==> config.mk <==
export PLATFORM = ihp-sg13g2
export DESIGN_NAME = writeback_unit
export DESIGN_NICKNAME = d
export VERILOG_FILES = /design/src/rtl/wb_pkg.sv /design/src/rtl/wb_scoreboard.sv /design/src/rtl/writeback_unit.sv
export SDC_FILE = /design/constraint.sdc
export NUM_CORES = 1
export LEC_CHECK = 0
export BUFFER_PORTS_ARGS = -buffer_cell sg13g2_buf_2
export CAP_MARGIN = 30
export CORE_MARGIN = 20
export CORE_UTILIZATION = 55
export CTS_CLUSTER_SIZE = 5
export DETAILED_ROUTE_END_ITERATION = 8
export PLACE_DENSITY = 0.77
export SLEW_MARGIN = 20
export SYNTH_ARGS = -nofsm -noshare
export SYNTH_HDL_FRONTEND = slang
export SYNTH_SLANG_ARGS = --single-unit
==> constraint.sdc <==
create_clock -name clk -period 2.37 [get_ports clk]
set_input_delay 0.474 -clock clk [delete_from_list [all_inputs] [get_ports clk]]
set_output_delay 0.474 -clock clk [all_outputs]
set_load 0.02 [all_outputs]
==> src/rtl/wb_pkg.sv <==
// wb_pkg: shared widths and packed result-word layout between memory and writeback stages.
package wb_pkg;
  localparam int DW = 16;
  localparam int AW = 3;
  localparam int NREGS = 8;
  localparam int CNT_W = 32;
  localparam int WORD_W = DW + AW + 1;
  localparam int IS_STORE_BIT = 19;
  localparam int VAL_MSB = 18;
  localparam int VAL_LSB = 3;
  localparam int RD_MSB = 2;
  localparam int RD_LSB = 0;
  typedef struct packed {
    logic          is_store;
    logic [DW-1:0] val;
    logic [AW-1:0] rd;
  } wb_word_t;
endpackage

==> src/rtl/wb_scoreboard.sv <==
// wb_scoreboard: per-register pending bits (set beats clear) with bypass-aware busy lookup.
module wb_scoreboard
  import wb_pkg::*;
(
  input  logic          clk,
  input  logic          reset,
  input  logic          set_valid_i,
  input  logic [AW-1:0] set_rd_i,
  input  logic          clr_valid_i,
  input  logic [AW-1:0] clr_rd_i,
  input  logic [AW-1:0] rs1_addr_i,
  input  logic [AW-1:0] rs2_addr_i,
  output logic          rs1_busy_o,
  output logic          rs2_busy_o
);
  logic [NREGS-1:0] pending_q, pending_d, set_m, clr_m;
  always_comb begin
    set_m = (set_valid_i && set_rd_i != '0) ? {{(NREGS-1){1'b0}}, 1'b1} << set_rd_i : '0;
    clr_m = clr_valid_i ? {{(NREGS-1){1'b0}}, 1'b1} << clr_rd_i : '0;
    pending_d = ((pending_q & ~clr_m) | set_m) & {{(NREGS-1){1'b1}}, 1'b0};
  end
  always_ff @(posedge clk or negedge reset)
    if (!reset) pending_q <= '0;
    else pending_q <= pending_d;
  assign rs1_busy_o = pending_q[rs1_addr_i] & ~(clr_valid_i && clr_rd_i == rs1_addr_i);
  assign rs2_busy_o = pending_q[rs2_addr_i] & ~(clr_valid_i && clr_rd_i == rs2_addr_i);
endmodule

==> src/rtl/writeback_unit.sv <==
// writeback_unit: 8x16 register file write stage with read bypass and RAW scoreboard.
// Define WB_RETIRE_CNT_EN to add retire_cnt/store_cnt counters.
module writeback_unit
  import wb_pkg::*;
(
  input  logic              clk,
  input  logic              reset,
  input  logic              wb_valid,
  input  logic [WORD_W-1:0] rdvalmem,
  input  logic              mark_valid,
  input  logic [AW-1:0]     mark_rd,
  input  logic [AW-1:0]     rs1_addr,
  input  logic [AW-1:0]     rs2_addr,
  output logic [DW-1:0]     rs1_data,
  output logic [DW-1:0]     rs2_data,
  output logic              rs1_busy,
  output logic              rs2_busy,
  output logic              wb_done,
  output logic [AW-1:0]     wb_rd
`ifdef WB_RETIRE_CNT_EN
  ,
  output logic [CNT_W-1:0]  retire_cnt,
  output logic [CNT_W-1:0]  store_cnt
`endif
);
  wb_word_t      w;
  logic          do_write;
  logic [DW-1:0] regs_q [NREGS];
  logic          wb_done_q;
  logic [AW-1:0] wb_rd_q;
  assign w = rdvalmem;
  // gating with reset keeps the bypass from leaking a lost in-flight write
  assign do_write = reset & wb_valid & ~w.is_store & (w.rd != '0);
  always_ff @(posedge clk or negedge reset)
    if (!reset) begin
      for (int i = 0; i < NREGS; i++) regs_q[i] <= '0;
      wb_done_q <= 1'b0;
      wb_rd_q <= '0;
    end else begin
      if (do_write) regs_q[w.rd] <= w.val;
      if (do_write) wb_rd_q <= w.rd;
      wb_done_q <= do_write;
    end
  assign rs1_data = (rs1_addr == '0) ? '0 : (do_write && w.rd == rs1_addr) ? w.val : regs_q[rs1_addr];
  assign rs2_data = (rs2_addr == '0) ? '0 : (do_write && w.rd == rs2_addr) ? w.val : regs_q[rs2_addr];
  assign wb_done = wb_done_q;
  assign wb_rd = wb_rd_q;
  wb_scoreboard u_sb (
    .clk(clk),
    .reset(reset),
    .set_valid_i(mark_valid),
    .set_rd_i(mark_rd),
    .clr_valid_i(do_write),
    .clr_rd_i(w.rd),
    .rs1_addr_i(rs1_addr),
    .rs2_addr_i(rs2_addr),
    .rs1_busy_o(rs1_busy),
    .rs2_busy_o(rs2_busy)
  );
`ifdef WB_RETIRE_CNT_EN
  logic [CNT_W-1:0] retire_cnt_q, store_cnt_q;
  always_ff @(posedge clk or negedge reset)
    if (!reset) begin
      retire_cnt_q <= '0;
      store_cnt_q <= '0;
    end else begin
      if (wb_valid) retire_cnt_q <= retire_cnt_q + 1'b1;
      if (wb_valid && w.is_store) store_cnt_q <= store_cnt_q + 1'b1;
    end
  assign retire_cnt = retire_cnt_q;
  assign store_cnt = store_cnt_q;
`endif
endmodule

==> ihp-sg13g2_excerpts/config.mk <==
# Excerpt of ihp-sg13g2/config.mk
# A value set with ?= is a default, which the design's own settings replace.
export DONT_USE_CELLS += \
sg13g2_lgcp_1 \
sg13g2_sighold \
sg13g2_slgcp_1 \
sg13g2_dfrbp_2
export IO_PLACER_V ?= Metal2
export IO_PLACER_H ?= Metal3
export CORE_MARGIN ?= 17.5
export PLACE_DENSITY ?= 0.65
export MIN_ROUTING_LAYER    ?= Metal2
export MAX_ROUTING_LAYER    ?= Metal5
==> ihp-sg13g2_excerpts/tech.lef <==
# Excerpt of ihp-sg13g2/lef/sg13g2_tech.lef
LAYER Metal1
  TYPE ROUTING ;
  DIRECTION HORIZONTAL ;
  PITCH 0.42 ;
  WIDTH 0.16 ;
END Metal1
LAYER Metal2
  TYPE ROUTING ;
  DIRECTION VERTICAL ;
  PITCH 0.48 ;
  WIDTH 0.20 ;
END Metal2
LAYER Metal3
  TYPE ROUTING ;
  DIRECTION HORIZONTAL ;
  PITCH 0.42 ;
  WIDTH 0.20 ;
END Metal3
LAYER Metal4
  TYPE ROUTING ;
  DIRECTION VERTICAL ;
  PITCH 0.48 ;
  WIDTH 0.20 ;
END Metal4
LAYER Metal5
  TYPE ROUTING ;
  DIRECTION HORIZONTAL ;
  PITCH 0.42 ;
  WIDTH 0.20 ;
END Metal5
# Excerpt of ihp-sg13g2/lef/sg13g2_stdcell.lef
SITE CoreSite
  CLASS CORE ;
  SIZE 0.48 BY 3.78 ;
END CoreSite
==> ihp-sg13g2_excerpts/setRC.tcl <==
# Excerpt of ihp-sg13g2/setRC.tcl
# kohm/um and pF/um, for estimates until the routed wires are extracted.
set_layer_rc -layer Metal2 -resistance 2.53519E-03 -capacitance 1.69121E-04
set_layer_rc -layer Metal3 -resistance 1.54329E-03 -capacitance 1.82832E-04
set_layer_rc -layer Metal4 -resistance 6.31424E-04 -capacitance 1.66454E-04
set_layer_rc -layer Metal5 -resistance 6.84051E-04 -capacitance 8.57431E-05
set_wire_rc -signal -resistance 2.07259E-03 -capacitance 1.73072E-04
set_wire_rc -clock -resistance 2.48603E-03 -capacitance 1.44812E-04
==> ihp-sg13g2_excerpts/cells.lib <==
/* Excerpt of the cell library that the flow read, with its values unchanged. Cells: for some kinds
   of gate, the type with the most instances after synthesis (run 1). Some cells of the worst setup
   path after layout (run 1) are included. Delay tables are given for some arcs of that path, cut to
   the rows and columns near its slews and loads. Where several tables fit an arc's edges, the
   slowest sets its delay; tables that set no delay on this path are left out. Further tables are
   examples, with their first few index points only. Everything else is left out. */
/* ihp-sg13g2/lib/sg13g2_stdcell_typ_1p20V_25C.lib */
library (sg13g2_stdcell_typ_1p20V_25C) {
  delay_model : table_lookup;
  capacitive_load_unit (1,pf);
  leakage_power_unit : "1pW";
  time_unit : "1ns";
  voltage_unit : "1V";
  nom_temperature : 25;
  nom_voltage : 1.2;
  operating_conditions (sg13g2_stdcell_typ_1p20V_25C) {
    process : 1;
    temperature : 25;
    voltage : 1.2;
  }
  power_lut_template (POWER_7x7ds1) {
    variable_1 : input_transition_time;
    variable_2 : total_output_net_capacitance;
  }
  lu_table_template (TIMING_DELAY_7x7ds1) {
    variable_1 : input_net_transition;
    variable_2 : total_output_net_capacitance;
  }
  power_lut_template (passive_POWER_7x1ds1) {
    variable_1 : input_transition_time;
  }
  cell (sg13g2_a22oi_1) {
    area : 10.8486;
    cell_leakage_power : 138.865;
    pin (Y) {
      direction : "output";
      function : "!((A1*A2)+(B1*B2))";
      max_capacitance : 0.3;
    }
    pin (A1) {
      direction : "input";
      capacitance : 0.00310361;
      rise_capacitance : 0.00308057;
      fall_capacitance : 0.00312665;
    }
    pin (A2) {
      direction : "input";
      capacitance : 0.00309569;
      rise_capacitance : 0.00314706;
      fall_capacitance : 0.00304433;
    }
    pin (B1) {
      direction : "input";
      capacitance : 0.00303787;
      rise_capacitance : 0.00317505;
      fall_capacitance : 0.0029007;
    }
    pin (B2) {
      direction : "input";
      capacitance : 0.00301539;
      rise_capacitance : 0.00307879;
      fall_capacitance : 0.002952;
    }
  }
  cell (sg13g2_buf_1) {
    area : 7.2576;
    pin (X) {
      direction : "output";
      function : "A";
      max_capacitance : 0.3;
      timing () {
        related_pin : "A";
        timing_sense : positive_unate;
        timing_type : combinational;
        cell_fall (TIMING_DELAY_7x7ds1) {
          index_1 ("0.0966, 0.174, 0.3294");
          index_2 ("0.039, 0.0648");
          values ( \
            "0.177085, 0.234525", \
            "0.198522, 0.256115", \
            "0.229552, 0.287209" \
          );
        }
      }
    }
    pin (A) {
      direction : "input";
      capacitance : 0.00226339;
      rise_capacitance : 0.00229273;
      fall_capacitance : 0.00223405;
    }
  }
  cell (sg13g2_dfrbpq_1) {
    area : 48.9888;
    cell_leakage_power : 510.516;
    pin (Q) {
      direction : "output";
      function : "IQ";
      max_capacitance : 0.3;
    }
    pin (CLK) {
      direction : "input";
      capacitance : 0.00276968;
      rise_capacitance : 0.00296935;
      fall_capacitance : 0.00253673;
      internal_power () {
        rise_power (passive_POWER_7x1ds1) {
          index_1 ("0.0186, 0.0966");
          values ( \
            "0.0110468, 0.0106605" \
          );
        }
      }
    }
    pin (D) {
      direction : "input";
      capacitance : 0.00141962;
      rise_capacitance : 0.00140953;
      fall_capacitance : 0.00142972;
    }
    pin (RESET_B) {
      direction : "input";
      capacitance : 0.00508666;
      rise_capacitance : 0.00509659;
      fall_capacitance : 0.00507838;
    }
    ff (IQ,IQN) {
      clear : "RESET_B'";
      clocked_on : "CLK";
      next_state : "D";
    }
  }
  cell (sg13g2_mux2_1) {
    area : 18.144;
    cell_leakage_power : 246.339;
    pin (X) {
      direction : "output";
      function : "(!S*A0)+(S*A1)";
      max_capacitance : 0.3;
      timing () {
        related_pin : "S";
        timing_sense : negative_unate;
        timing_type : combinational;
        when : "(A0 * !A1)";
        cell_rise (TIMING_DELAY_7x7ds1) {
          index_1 ("0.0966, 0.174");
          index_2 ("0.001, 0.0234");
          values ( \
            "0.148863, 0.218209", \
            "0.169573, 0.238893" \
          );
        }
      }
      internal_power () {
        related_pin : "S";
        rise_power (POWER_7x7ds1) {
          index_1 ("0.0186, 0.0966");
          index_2 ("0.001, 0.0234");
          values ( \
            "0.00907677, 0.00945737", \
            "0.00898543, 0.00934673" \
          );
        }
      }
    }
    pin (A0) {
      direction : "input";
      capacitance : 0.00278055;
      rise_capacitance : 0.00282301;
      fall_capacitance : 0.00273808;
    }
    pin (A1) {
      direction : "input";
      capacitance : 0.00288461;
      rise_capacitance : 0.0029269;
      fall_capacitance : 0.00284232;
    }
    pin (S) {
      direction : "input";
      capacitance : 0.00505031;
      rise_capacitance : 0.00509659;
      fall_capacitance : 0.00500403;
    }
  }
  cell (sg13g2_nand2_1) {
    area : 7.2576;
    cell_leakage_power : 81.2456;
    pin (Y) {
      direction : "output";
      function : "!(A*B)";
      max_capacitance : 0.3;
    }
    pin (A) {
      direction : "input";
      capacitance : 0.00288593;
      rise_capacitance : 0.00292764;
      fall_capacitance : 0.00284422;
    }
    pin (B) {
      direction : "input";
      capacitance : 0.00297812;
      rise_capacitance : 0.00309603;
      fall_capacitance : 0.0028602;
    }
  }
  cell (sg13g2_nand3b_1) {
    area : 12.7008;
    pin (Y) {
      direction : "output";
      function : "!(!A_N*B*C)";
      max_capacitance : 0.3;
      timing () {
        related_pin : "B";
        timing_sense : negative_unate;
        timing_type : combinational;
        cell_fall (TIMING_DELAY_7x7ds1) {
          index_1 ("0.0186, 0.0966");
          index_2 ("0.001, 0.0234, 0.039");
          values ( \
            "0.0562315, 0.19242, 0.285745", \
            "0.0810279, 0.225939, 0.319727" \
          );
        }
      }
    }
    pin (A_N) {
      direction : "input";
      capacitance : 0.00222256;
      rise_capacitance : 0.00225252;
      fall_capacitance : 0.00219259;
    }
    pin (B) {
      direction : "input";
      capacitance : 0.00297309;
      rise_capacitance : 0.00307879;
      fall_capacitance : 0.00286738;
    }
    pin (C) {
      direction : "input";
      capacitance : 0.00298984;
      rise_capacitance : 0.00311115;
      fall_capacitance : 0.00286853;
    }
  }
  cell (sg13g2_nor4_1) {
    area : 10.8864;
    pin (Y) {
      direction : "output";
      function : "!(A+B+C+D)";
      max_capacitance : 0.3;
      timing () {
        related_pin : "A";
        timing_sense : negative_unate;
        timing_type : combinational;
        cell_rise (TIMING_DELAY_7x7ds1) {
          index_1 ("0.0186, 0.0966, 0.174");
          index_2 ("0.001, 0.0234");
          values ( \
            "0.11587, 0.382602", \
            "0.141161, 0.408673", \
            "0.158012, 0.427982" \
          );
        }
      }
    }
    pin (A) {
      direction : "input";
      capacitance : 0.00298675;
      rise_capacitance : 0.0029524;
      fall_capacitance : 0.00302109;
    }
    pin (B) {
      direction : "input";
      capacitance : 0.003003;
      rise_capacitance : 0.00299387;
      fall_capacitance : 0.00301212;
    }
    pin (C) {
      direction : "input";
      capacitance : 0.00297233;
      rise_capacitance : 0.00298617;
      fall_capacitance : 0.00295848;
    }
    pin (D) {
      direction : "input";
      capacitance : 0.00283259;
      rise_capacitance : 0.00292446;
      fall_capacitance : 0.00274073;
    }
  }
}
== Cells and area after synthesis (run 1), for the excerpt's cell types ==
{| class="wikitable"
|+ Instances and area
! cell type !! number !! total area (µm²)
|-
| mux2_1 || 199 || 3610.7
|-
| dfrbpq_1 || 123 || 6025.6
|-
| nand2_1 || 38 || 275.8
|-
| a22oi_1 || 35 || 379.7
|-
| buf_1 || 24 || 174.2
|-
| nand3b_1 || 14 || 177.8
|-
| nor4_1 || 1 || 10.9
|-
| other types (24) || 167 || 2532.9
|-
| all cells || 601 || 13187.6
|}

== Cell delays on the worst setup path of the routed design (run 1) ==
Loads are pin plus wire capacitance. Wire resistance can move a delay away from a plain table lookup.

* Kind: input to output
* Input arrival: 0.4740 ns

{| class="wikitable"
|+ Arcs
! cell type !! arc !! edges !! wire delay to the input (ns) !! input slew (ns) !! load capacitance (pF) !! cell delay (ns) !! arrival at the output (ns)
|-
| buf_2 || A to X || rise to rise || 0.0000 || 0.0001 || 0.0221 || 0.0793 || 0.5534
|-
| nand3b_1 || B to Y || rise to fall || 0.0002 || 0.0542 || 0.0231 || 0.2058 || 0.7594
|-
| buf_1 || A to X || fall to fall || 0.0004 || 0.2100 || 0.0452 || 0.2194 || 0.9792
|-
| nor4_1 || A to Y || fall to rise || 0.0001 || 0.1454 || 0.0068 || 0.2216 || 1.2008
|-
| nand2b_1 || B to Y || rise to fall || 0.0001 || 0.1726 || 0.0221 || 0.1905 || 1.3915
|-
| mux2_1 || S to X || fall to rise || 0.0007 || 0.1564 || 0.0054 || 0.1783 || 1.5705
|-
| buf_2 || A to X || rise to rise || 0.0001 || 0.0423 || 0.0237 || 0.1022 || 1.6727
|}

* Arrival time: 1.6731 ns
* Required time: 1.8960 ns
* Slack: 0.2229 ns

==> impl_metrics.py, run 1 <==
metrics = {
    "worst_setup_path": {
        "crit_family": "simple AND/OR/NAND/NOR gates",
        "cp-end-kind": "output port",
        "worstSetupPathDepth": 7,
        "max_stage_delay_ns": 0.22,
        "cp_max_fo": 8,
        "rr_worst_depth": 2,
        "r2r-end": "u_sb.pending_q[4]",
        "critical_path_buf_inv_count": 3,
        "start_kind": "input port",
        "critical_path_required_ns": 1.90,
        "path_class": "in2out",
        "cp_common_cell": "buf_2",
        "startpoint": "reset",
        "r2r_start": "u_sb.pending_q[4]",
        "cp_slowest_cell": "buf_1",
        "crit_chain": "buf_2, nand3b_1, buf_1, nor4_1, nand2b_1, mux2_1, buf_2",
        "regToRegSetupSlack_ns": 1.90,
        "cp.arrival_ns": 1.67,
        "endpoint": "rs2_data[13]",
    },
    "clock_tree": {
        "postCtsSetupRepairBufs": 0,
        "cts.sinks": 123,
        "cts_max_level": 5,
        "post_cts_resized": 0,
        "cts_hold_buffers": 0,
        "cts_root_buffer": "buf_8",
        "cts.path.max_buffers": 3,
        "clk_pin_slew_ns": 0.02,
        "clk_latency_ns": 0.36,
        "cts_tree": "done",
        "cts_buffers": 49,
    },
    "power_and_ir_drop": {
        "powerDensity_nw_per_um2": 480.0,
        "p_leak_nw": 634.8,
        "vdd_drop_max_mv": 9.066,
    },
    "logic_synthesis": {
        "syn_area_um2": 13190,
        "ys_ff_latch": 123,
        "ys_seq_area_share_pct": 45.69,
        "syn_inst": 601,
        "synthesis.nets": 634,
        "ys_warn_count": 1,
        "synth_ff_type": "dfrbpq_1",
        "synth_area_per_cell_um2": 21.94,
        "yosysUniqueCellTypes": 31,
    },
    "die": {
        "initial_core_util_pct": 56.44,
        "num_rows": 40,
        "placeableCoreArea_um2": 23370,
        "fp.dieH_um": 194.9,
        "die_w_um": 194.9,
        "die_area_um2": 37970,
        "n_tap_cell": 0,
        "io_pins": 71,
    },
    "routing": {
        "via_per_inst": 7.267,
        "drc": 0,
        "drt-initial-drc-count": 369,
        "drtAntennaViolNets": 0,
        "wire_per_inst_um": 36.34,
        "wirelength_um": 27510,
        "dr_total_vias": 5501,
        "firstDrtPassIters": 5,
    },
    "place": {
        "hpwl_um": 19380,
        "gp_congestion": 0.5275,
        "portBuffers": 70,
    },
    "final_layout": {
        "multiInputGateArea_um2": 6263,
        "nFillCells": 1044,
        "nNetsFinal": 787,
        "drive_above_1_share_pct": 20.08,
        "ff_latch_area_um2": 6026,
        "final_core_util_pct": 65.41,
        "area_growth_pct": 15.90,
        "n_antenna_cell": 0,
    },
    "min_path": {
        "hold_path.class": "in2async",
    },
    "timing": {
        "drv_fanout": 1,
        "setup_viol": 0,
        "worst_pin_slew_ns": 0.5169,
        "slew_headroom_pct": 79.39,
        "fin_worst_skew_ns": 0,
        "period_needed_ns": 2.147,
        "hold_viol": 0,
        "fin_crit_sh_pct": 90.59,
        "slew_viol_final": 0,
        "finalSetupTns_ns": 0,
        "max_freq_mhz": 465.8,
        "rsz0062_at_grt": "false",
    },
    "global_routing": {
        "gr-total-overflow": 0,
        "grt_pass1_vias": 5682,
        "grt_util_all_layers_pct": 9.490,
        "grt_max_degree": 17,
        "antenna_found_initial": 0,
        "grt_pass1_wl_um": 41520,
    },
    "flow_run": {
        "drv_cap": 0,
    },
    "run_status": {
        "failed_checks": "max-fanout violations",
        "status": "finished, violations left",
    },
}
==> power breakdown <==
group          switching (mW)  internal (mW)
clock                   0.823           2.00
combinational           0.425          0.563
sequential              0.203           3.32
==> worst min path at each step <==
| stage | start | cells past startpoint | to | slack [ns] |
|---|---|---|---|---|
| 4_1_cts | reset | 1 | wb_rd[1] | 0.28 |
| 5_1_grt | reset | 1 | wb_rd[1] | 0.27 |
| 6_report | reset | 1 | wb_rd[1] | 0.30 |
| 3_3_place_gp | wb_rd[2] | 2 | wb_rd[2] | 0.30 |
| 3_5_place_dp | wb_rd[2] | 2 | wb_rd[2] | 0.30 |
| 2_1_floorplan | u_sb.pending_q[5] | 2 | u_sb.pending_q[5] | 0.28 |
==> cell usage in the layout, fill, tap and decap left out, drive strengths merged <==
master  Yosys  routed
buf        68     219
mux2      204     204
dfrbpq    123     123
nand2      38      38
a22oi      35      35
o21ai      31      31
mux4       21      21
nand3b     14      14
inv         9      14
nand3      13      13
nand2b     10      10
nor4        6       6
and2        5       5
nor2b       5       5
xor2        4       4
nor3        4       4
nor2        3       3
a21o        2       2
a21oi       2       2
or2         2       2
or4         1       1
or3         1       1
==> state kept, by name (all words and copies together) (netlist names) <==
register	flops
regs_q	112
u_sb.pending_q	7
wb_done	1
wb_rd	3
==> layer usage <==
| metal | track usage (%) | up-vias | routed length (um) |
|---|---|---|---|
| Metal1 | - | 2623 | - |
| Metal2 | 22.87 | 2683 | 13640 |
| Metal3 | 15.80 | 195 | 12760 |
| Metal4 | 0.05815 | 0 | 1107 |
| Metal5 | 0 | - | 0 |
==> Yosys cell counts, drive strengths merged, types with 4 or more instances <==
cell    number  area [um2]
nand3       13       117.9
nor4         6       119.8
inv          9       48.99
and2         5       45.36
dfrbpq     123        6026
nand3b      14       177.8
buf         68       851.0
nand2       38       275.8
mux4        21       800.2
o21ai       31       281.2
nor2b        5       48.99
nor3         4       43.55
a22oi       35       379.7
xor2         4       58.06
mux2       204        3710
nand2b      10       90.72
==> area by class of cell <==
class                      instances  share of cell area, %
multi-input combinational        401                  40.97
inverter                           9                 0.3205
clock buffer                      49                  9.840
sequential                       123                  39.42
clock inverter                     5                 0.1780
timing repair buffer             170                  9.270
==> metrics by stage <==
stage	cells	worst slack [ns]	instance area (um2)	power, mW	hold slack, ns
CTS	757	0.2234	15290	7.327	0.2807
detailed placement	703	0.2621	13760	4.507	0.2981
global placement	703	0.2708	13760	4.474	0.2954
floorplan	601	0.5995	13190	4.195	0.2766
finish	757	0.2229	15290	7.337	0.3021
global route	757	0.1190	15290	7.537	0.2722
==> cells by family after synthesis <==
family / share of synthesized area, %
mux: 34.20
flops: 45.69
simple gates: 7.498
buf+inv: 6.824
compound gates: 5.342
xor+xnor: 0.4403
Power figures use the tool's default switching activity.
==> run 2: changes to the inputs <==
--- a/config.mk
+++ b/config.mk
@@ -5,13 +5,15 @@
 export SDC_FILE = /design/constraint.sdc
 export NUM_CORES = 1
 export LEC_CHECK = 0
+export ABC_AREA = 1
 export BUFFER_PORTS_ARGS = -buffer_cell sg13g2_buf_2
 export CAP_MARGIN = 30
+export CORE_ASPECT_RATIO = 1.2
 export CORE_MARGIN = 20
 export CORE_UTILIZATION = 55
 export CTS_CLUSTER_SIZE = 5
 export DETAILED_ROUTE_END_ITERATION = 8
-export PLACE_DENSITY = 0.77
+export PLACE_DENSITY = 0.76
 export SLEW_MARGIN = 20
 export SYNTH_ARGS = -nofsm -noshare
 export SYNTH_HDL_FRONTEND = slang
==> run 2 against run 1 <==
The flow still finishes with violations (max-fanout violations); global-route usage up 2.2 points; maximum frequency down 2.1%; sequential share of layout area down 2.6 points; synthesized cell count up 84%; via count up 47%; clock power about the same; cell count up 69%; area after synthesis up 6.8%; register-to-register slack about the same; sequential power about the same; sequential cell count unchanged; worst hold slack worse by 0.015 ns; critical path type unchanged; highest routed layer is now Metal5.
==> impl_metrics.py, run 2 <==
metrics = {
    "die": {
        "initial_core_util_pct": 56.77,
        "n_tap_cell": 0,
        "placeableCoreArea_um2": 24820,
        "io_pins": 71,
        "die_w_um": 186.1,
        "num_rows": 45,
        "die_area_um2": 40080,
        "fp.dieH_um": 215.3,
    },
    "power_and_ir_drop": {
        "p_comb_share_pct": 12.1,
        "p_leak_nw": 626.7,
        "powerDensity_nw_per_um2": 437.3,
        "clkPwrFrac_pct": 39.2,
        "p_sw_mw": 1.511,
        "vdd_drop_max_mv": 6.100,
        "p_total_mw": 7.153,
        "internal_power_mw": 5.642,
        "swShare_pct": 21.12,
        "p_seq_share_pct": 48.7,
    },
    "timing": {
        "worst_pin_slew_ns": 0.2833,
        "worst_slack_ns": 0.1761,
        "slew_viol_final": 0,
        "fin_crit_sh_pct": 92.57,
        "period_needed_ns": 2.194,
        "fin_worst_skew_ns": 0,
        "slew_headroom_pct": 88.70,
        "rsz0062_at_grt": "false",
        "max_freq_mhz": 455.8,
        "finalSetupTns_ns": 0,
        "drv_fanout": 1,
        "hold_viol": 0,
        "setup_viol": 0,
    },
    "final_layout": {
        "area_growth_pct": 16.08,
        "max_flop_register": "regs_q",
        "nNetsFinal": 1312,
        "layout_commonest_cell": "nand2_1",
        "n_antenna_cell": 0,
        "layout_common_cells": "nand2_1, o21ai_1, nor2_1",
        "ff_latch_area_um2": 6026,
        "largest_register_ffs": 112,
        "nFillCells": 1300,
        "drive_above_1_share_pct": 12.17,
        "multiInputGateArea_um2": 6824,
    },
    "worst_setup_path": {
        "start_kind": "input port",
        "cp.arrival_ns": 1.72,
        "cp-end-kind": "output port",
        "cp_max_fo": 8,
        "critical_path_required_ns": 1.90,
        "path_class": "in2out",
        "rr_worst_depth": 2,
    },
    "logic_synthesis": {
        "syn_inst": 1104,
        "syn_area_um2": 14090,
        "yosysMostFrequentCell": "nand2_1",
        "synth.area.top_cells": "dfrbpq_1, nand2_1, o21ai_1",
        "synthesis.nets": 1137,
        "ys_ff_latch": 123,
        "synth.top_cell.area_share_pct": 42.76,
        "synth_area_per_cell_um2": 12.76,
        "synthTopCellsByCount": "nand2_1, o21ai_1, nor2_1",
        "yosysUniqueCellTypes": 25,
        "yosys.area.top_type": "dfrbpq_1",
        "synth_ff_type": "dfrbpq_1",
        "ys_seq_area_share_pct": 42.76,
        "ys_warn_count": 1,
    },
    "place": {
        "portBuffers": 70,
        "place_ws_ns": 0.1298,
        "gp_congestion": 0.4762,
        "hpwl_um": 25410,
    },
    "global_routing": {
        "grt_pass1_vias": 7698,
        "grt_pass1_wl_um": 53120,
        "gr-total-overflow": 0,
        "antenna_found_initial": 0,
        "grt_util_all_layers_pct": 11.69,
        "grt_max_degree": 17,
    },
    "clock_tree": {
        "clk_latency_ns": 0.36,
        "cts_tree": "done",
        "cts_root_buffer": "buf_8",
        "post_cts_resized": 0,
        "cts_buffers": 49,
        "cts.path.max_buffers": 3,
        "cts_max_level": 5,
        "postCtsSetupRepairBufs": 0,
        "cts_hold_buffers": 0,
        "cts.sinks": 123,
        "clk_pin_slew_ns": 0.02,
    },
    "run_status": {
        "status": "finished, violations left",
        "failed_checks": "max-fanout violations",
    },
    "routing": {
        "routed-wl-metal4_um": 2988,
        "dr_total_vias": 8089,
        "wl_metal3_um": 14070,
        "firstDrtPassIters": 4,
        "drtAntennaViolNets": 0,
        "drc": 0,
        "wire_per_inst_um": 26.65,
        "wirelength_um": 34170,
        "wl_metal2_um": 17070,
        "drt-initial-drc-count": 558,
        "via_per_inst": 6.310,
    },
    "min_path": {
        "worstHoldPathCells": 2,
        "hold_path.class": "reg2reg",
    },
    "flow_run": {
        "drv_cap": 0,
    },
}
## run 2: worst max-delay path, stage by stage
cell	delay (ns)
buf_2	0.12
buf_1	0.18
buf_1	0.18
buf_1	0.20
nor2_1	0.09
nor2_1	0.06
nand2_1	0.06
nand2_1	0.04
nand2_1	0.05
nand2_1	0.05
nor2_1	0.04
nor2_1	0.06
buf_2	0.11
## run 2: cells by family (layout without fill, tap and decap cells)
| kind of cell | count (synthesis) | count (layout) | share of synthesized area [%] |
|---|---|---|---|
| compound gates | 217 | 217 | 14.00 |
| xor+xnor | 6 | 6 | 0.6181 |
| buf+inv | 131 | 309 | 8.808 |
| flops | 123 | 123 | 42.76 |
| simple gates | 627 | 627 | 33.81 |
## run 2: path summary, 6_finish.rpt
check	slack [ns]	from	end
max	0.18	rs1_addr[2]	rs1_data[8]
min	0.29	regs_q[5]	regs_q[5]
max reg2reg	1.89	regs_q[31]	regs_q[31]
min reg2reg	0.29	regs_q[5]	regs_q[5]
max in group asynchronous	0.46	reset	regs_q[30]
min in group asynchronous	0.41	reset	regs_q[70]
## run 2: area by class of cell
| cell class | instances | share of cell area, % |
|---|---|---|
| Clock buffer | 49 | 9.196 |
| Clock inverter | 5 | 0.1664 |
| Inverter | 60 | 2.219 |
| Multi-Input combinational cell | 850 | 41.72 |
| Sequential cell | 123 | 36.84 |
| Timing Repair Buffer | 195 | 9.861 |
## run 2: power by group through the flow
stage               clock network (mW)  logic (mW)  registers, mW
detailed placement                   0       0.842           3.50
floorplan                            0       0.587           3.44
global placement                     0       0.822           3.50
CTS                               2.80       0.854           3.48
global route                      2.91       0.968           3.52
finish                            2.80       0.862           3.49
## run 2: routing by layer
| metal | track usage, % | share of wire (%) | vias up |
|---|---|---|---|
| Metal5 | 0 | 0.13 | - |
| Metal4 | 0.7426 | 8.7 | 13 |
| Metal3 | 17.37 | 41 | 405 |
| Metal2 | 30.13 | 50 | 3721 |
| Metal1 | - | - | 3950 |
## run 2: through the flow
step / hold slack, ns / utilization (%) / area, um2 / std cells
finish: 0.2873 / 65.90 / 16360 / 1282
global route: 0.2787 / 65.90 / 16360 / 1282
CTS: 0.2798 / 65.90 / 16360 / 1282
detailed placement: 0.2823 / 59.73 / 14830 / 1228
global placement: 0.2783 / 59.73 / 14830 / 1228
floorplan: 0.2675 / - / 14090 / 1104
==> run 3: changes to the inputs <==
==> constraint.sdc (replaced) <==
create_clock -name clk -period 2.37 [get_ports clk]
set_input_delay 0.474 -clock clk [delete_from_list [all_inputs] [get_ports clk]]
set_output_delay 0.474 -clock clk [all_outputs]
set_load 0.01 [all_outputs]
==> run 3 against run 2 <==
The run still ends with max-fanout violations unresolved; non-clock buffer count grew 5; sequential power is essentially flat; core utilization grew 0.080 points; critical path depth is the same; sequential share of layout area is essentially flat; global-route usage grew 0.099 points.
==> impl_metrics.py, run 3 (synthesis gave the netlist of run 2 again) <==
metrics = {
    "routing": {
        "routed-wl-metal4_um": 3029,
        "firstDrtPassIters": 5,
        "wirelength_um": 35040,
        "dr_total_vias": 8109,
        "drc": 0,
        "via_per_inst": 6.301,
        "wire_per_inst_um": 27.23,
        "drt-initial-drc-count": 543,
        "wl_metal3_um": 14310,
        "wl_metal2_um": 17580,
        "drtAntennaViolNets": 0,
    },
    "final_layout": {
        "layout_commonest_cell": "nand2_1",
        "finalNonFillerCells": 1287,
        "ff_latch_area_um2": 6026,
        "max_flop_register": "regs_q",
        "drive_above_1_share_pct": 12.20,
        "multiInputGateArea_um2": 6824,
        "nFillCells": 1324,
        "n_antenna_cell": 0,
        "area_growth_pct": 16.22,
        "largest_register_ffs": 112,
        "layout_common_cells": "nand2_1, o21ai_1, nor2_1",
        "nNetsFinal": 1317,
    },
    "timing": {
        "setup_viol": 0,
        "period_needed_ns": 2.207,
        "slew_viol_final": 0,
        "drv_fanout": 1,
        "worst_pin_slew_ns": 0.3450,
        "fin_worst_skew_ns": 0,
        "hold_viol": 0,
        "whs_ns": 0.2851,
        "slew_headroom_pct": 86.24,
        "fin_crit_sh_pct": 93.12,
        "finalSetupTns_ns": 0,
        "rsz0062_at_grt": "false",
        "max_freq_mhz": 453.1,
    },
    "power_and_ir_drop": {
        "vdd_drop_max_mv": 12.57,
        "p_seq_share_pct": 48.9,
        "p_comb_share_pct": 11.7,
        "clkPwrFrac_pct": 39.4,
        "swShare_pct": 21.00,
        "powerDensity_nw_per_um2": 436.0,
        "internal_power_mw": 5.640,
        "p_leak_nw": 622.7,
        "p_sw_mw": 1.499,
        "p_total_mw": 7.140,
    },
    "min_path": {
        "worstHoldPathCells": 2,
        "hold_path.class": "in2reg",
        "hold_start": "mark_rd[2]",
        "min_to": "u_sb.pending_q[1]",
    },
    "clock_tree": {
        "cts_max_level": 5,
        "clk_pin_slew_ns": 0.02,
        "cts_root_buffer": "buf_8",
        "cts_tree": "done",
        "clk_latency_ns": 0.36,
        "cts_hold_buffers": 0,
        "postCtsSetupRepairBufs": 0,
        "cts_buffers": 49,
        "post_cts_resized": 0,
        "cts.path.max_buffers": 3,
        "cts.sinks": 123,
    },
    "worst_setup_path": {
        "critical_path_required_ns": 1.90,
        "cp-end-kind": "output port",
        "cp.arrival_ns": 1.73,
        "start_kind": "input port",
        "rr_worst_depth": 2,
        "r2r-end": "regs_q[40]",
        "cp_max_fo": 8,
        "path_class": "in2out",
        "regToRegSetupSlack_ns": 1.88,
        "r2r_start": "regs_q[40]",
    },
    "die": {
        "n_tap_cell": 0,
        "num_rows": 45,
        "initial_core_util_pct": 56.77,
        "io_pins": 71,
        "die_w_um": 186.1,
        "die_area_um2": 40080,
        "fp.dieH_um": 215.3,
        "placeableCoreArea_um2": 24820,
    },
    "place": {
        "gp_congestion": 0.5110,
        "dpl.cell_count": 1233,
        "hpwl_um": 26280,
        "portBuffers": 70,
    },
    "flow_run": {
        "drv_cap": 0,
    },
    "run_status": {
        "status": "finished, violations left",
        "failed_checks": "max-fanout violations",
    },
    "global_routing": {
        "grt_pass1_vias": 7514,
        "grt_util_all_layers_pct": 11.79,
        "gr-total-overflow": 0,
        "grt_pass1_wl_um": 53020,
        "antenna_found_initial": 0,
        "grt_max_degree": 17,
    },
}
## run 3: changes by cell type in the layout (fill, tap and decap cells not counted)
cell	change
buf_2	+1
buf_1	+4
buf_4	+2
buf_8	-2
## run 3: cell type report
cell class	instances	area share (%)
Timing Repair Buffer	200	9.971
Multi-Input combinational cell	850	41.67
Clock inverter	5	0.1662
Sequential cell	123	36.79
Inverter	60	2.216
Clock buffer	49	9.185
## run 3: worst max-delay path: stages
cell and delay, ns:
buf_2 0.10, buf_1 0.19, buf_1 0.20, buf_1 0.20
nor2_1 0.08, nor2_1 0.07, nand2_1 0.06, nand2_1 0.04
nand2_1 0.06, nand2_1 0.06, nor2_1 0.04, nor2_1 0.06
buf_2 0.09
## run 3: how the worst max path moves through the flow
stage               slack (ns)            to        start
finish                    0.16   rs1_data[8]  rs1_addr[2]
global route              0.06   rs1_data[8]  rs1_addr[2]
CTS                       0.19   rs1_data[8]  rs1_addr[2]
detailed placement        0.20   rs1_data[8]  rs1_addr[2]
global placement          0.20      rs2_busy  rs2_addr[0]
floorplan                 0.75  rs1_data[10]  rs1_addr[1]
## run 3: metrics by stage
stage / util (%) / area (um2) / worst slack, ns
final: 65.98 / 16380 / 0.1632
after global routing: 65.98 / 16380 / 0.06487
after CTS: 65.98 / 16380 / 0.1937
after detailed placement: 59.81 / 14850 / 0.2005
after floorplan: - / 14090 / 0.7482
after global placement: 59.81 / 14850 / 0.2010
## run 3: per-layer routing
| layer | vias to the layer above | GRT usage [%] | share of wire [%] |
|---|---|---|---|
| Metal1 | 3968 | - | - |
| Metal3 | 441 | 17.28 | 41 |
| Metal2 | 3681 | 31.10 | 50 |
| Metal4 | 19 | 0.3488 | 8.6 |
| Metal5 | - | 0 | 0.35 |
## run 3: power by group through the flow
stage / Sequential (mW) / Clock, mW / Combinational, mW
detailed placement: 3.50 / 0 / 0.820
CTS: 3.49 / 2.81 / 0.830
global placement: 3.50 / 0 / 0.797
floorplan: 3.44 / 0 / 0.561
global route: 3.52 / 2.92 / 0.937
finish: 3.49 / 2.81 / 0.839
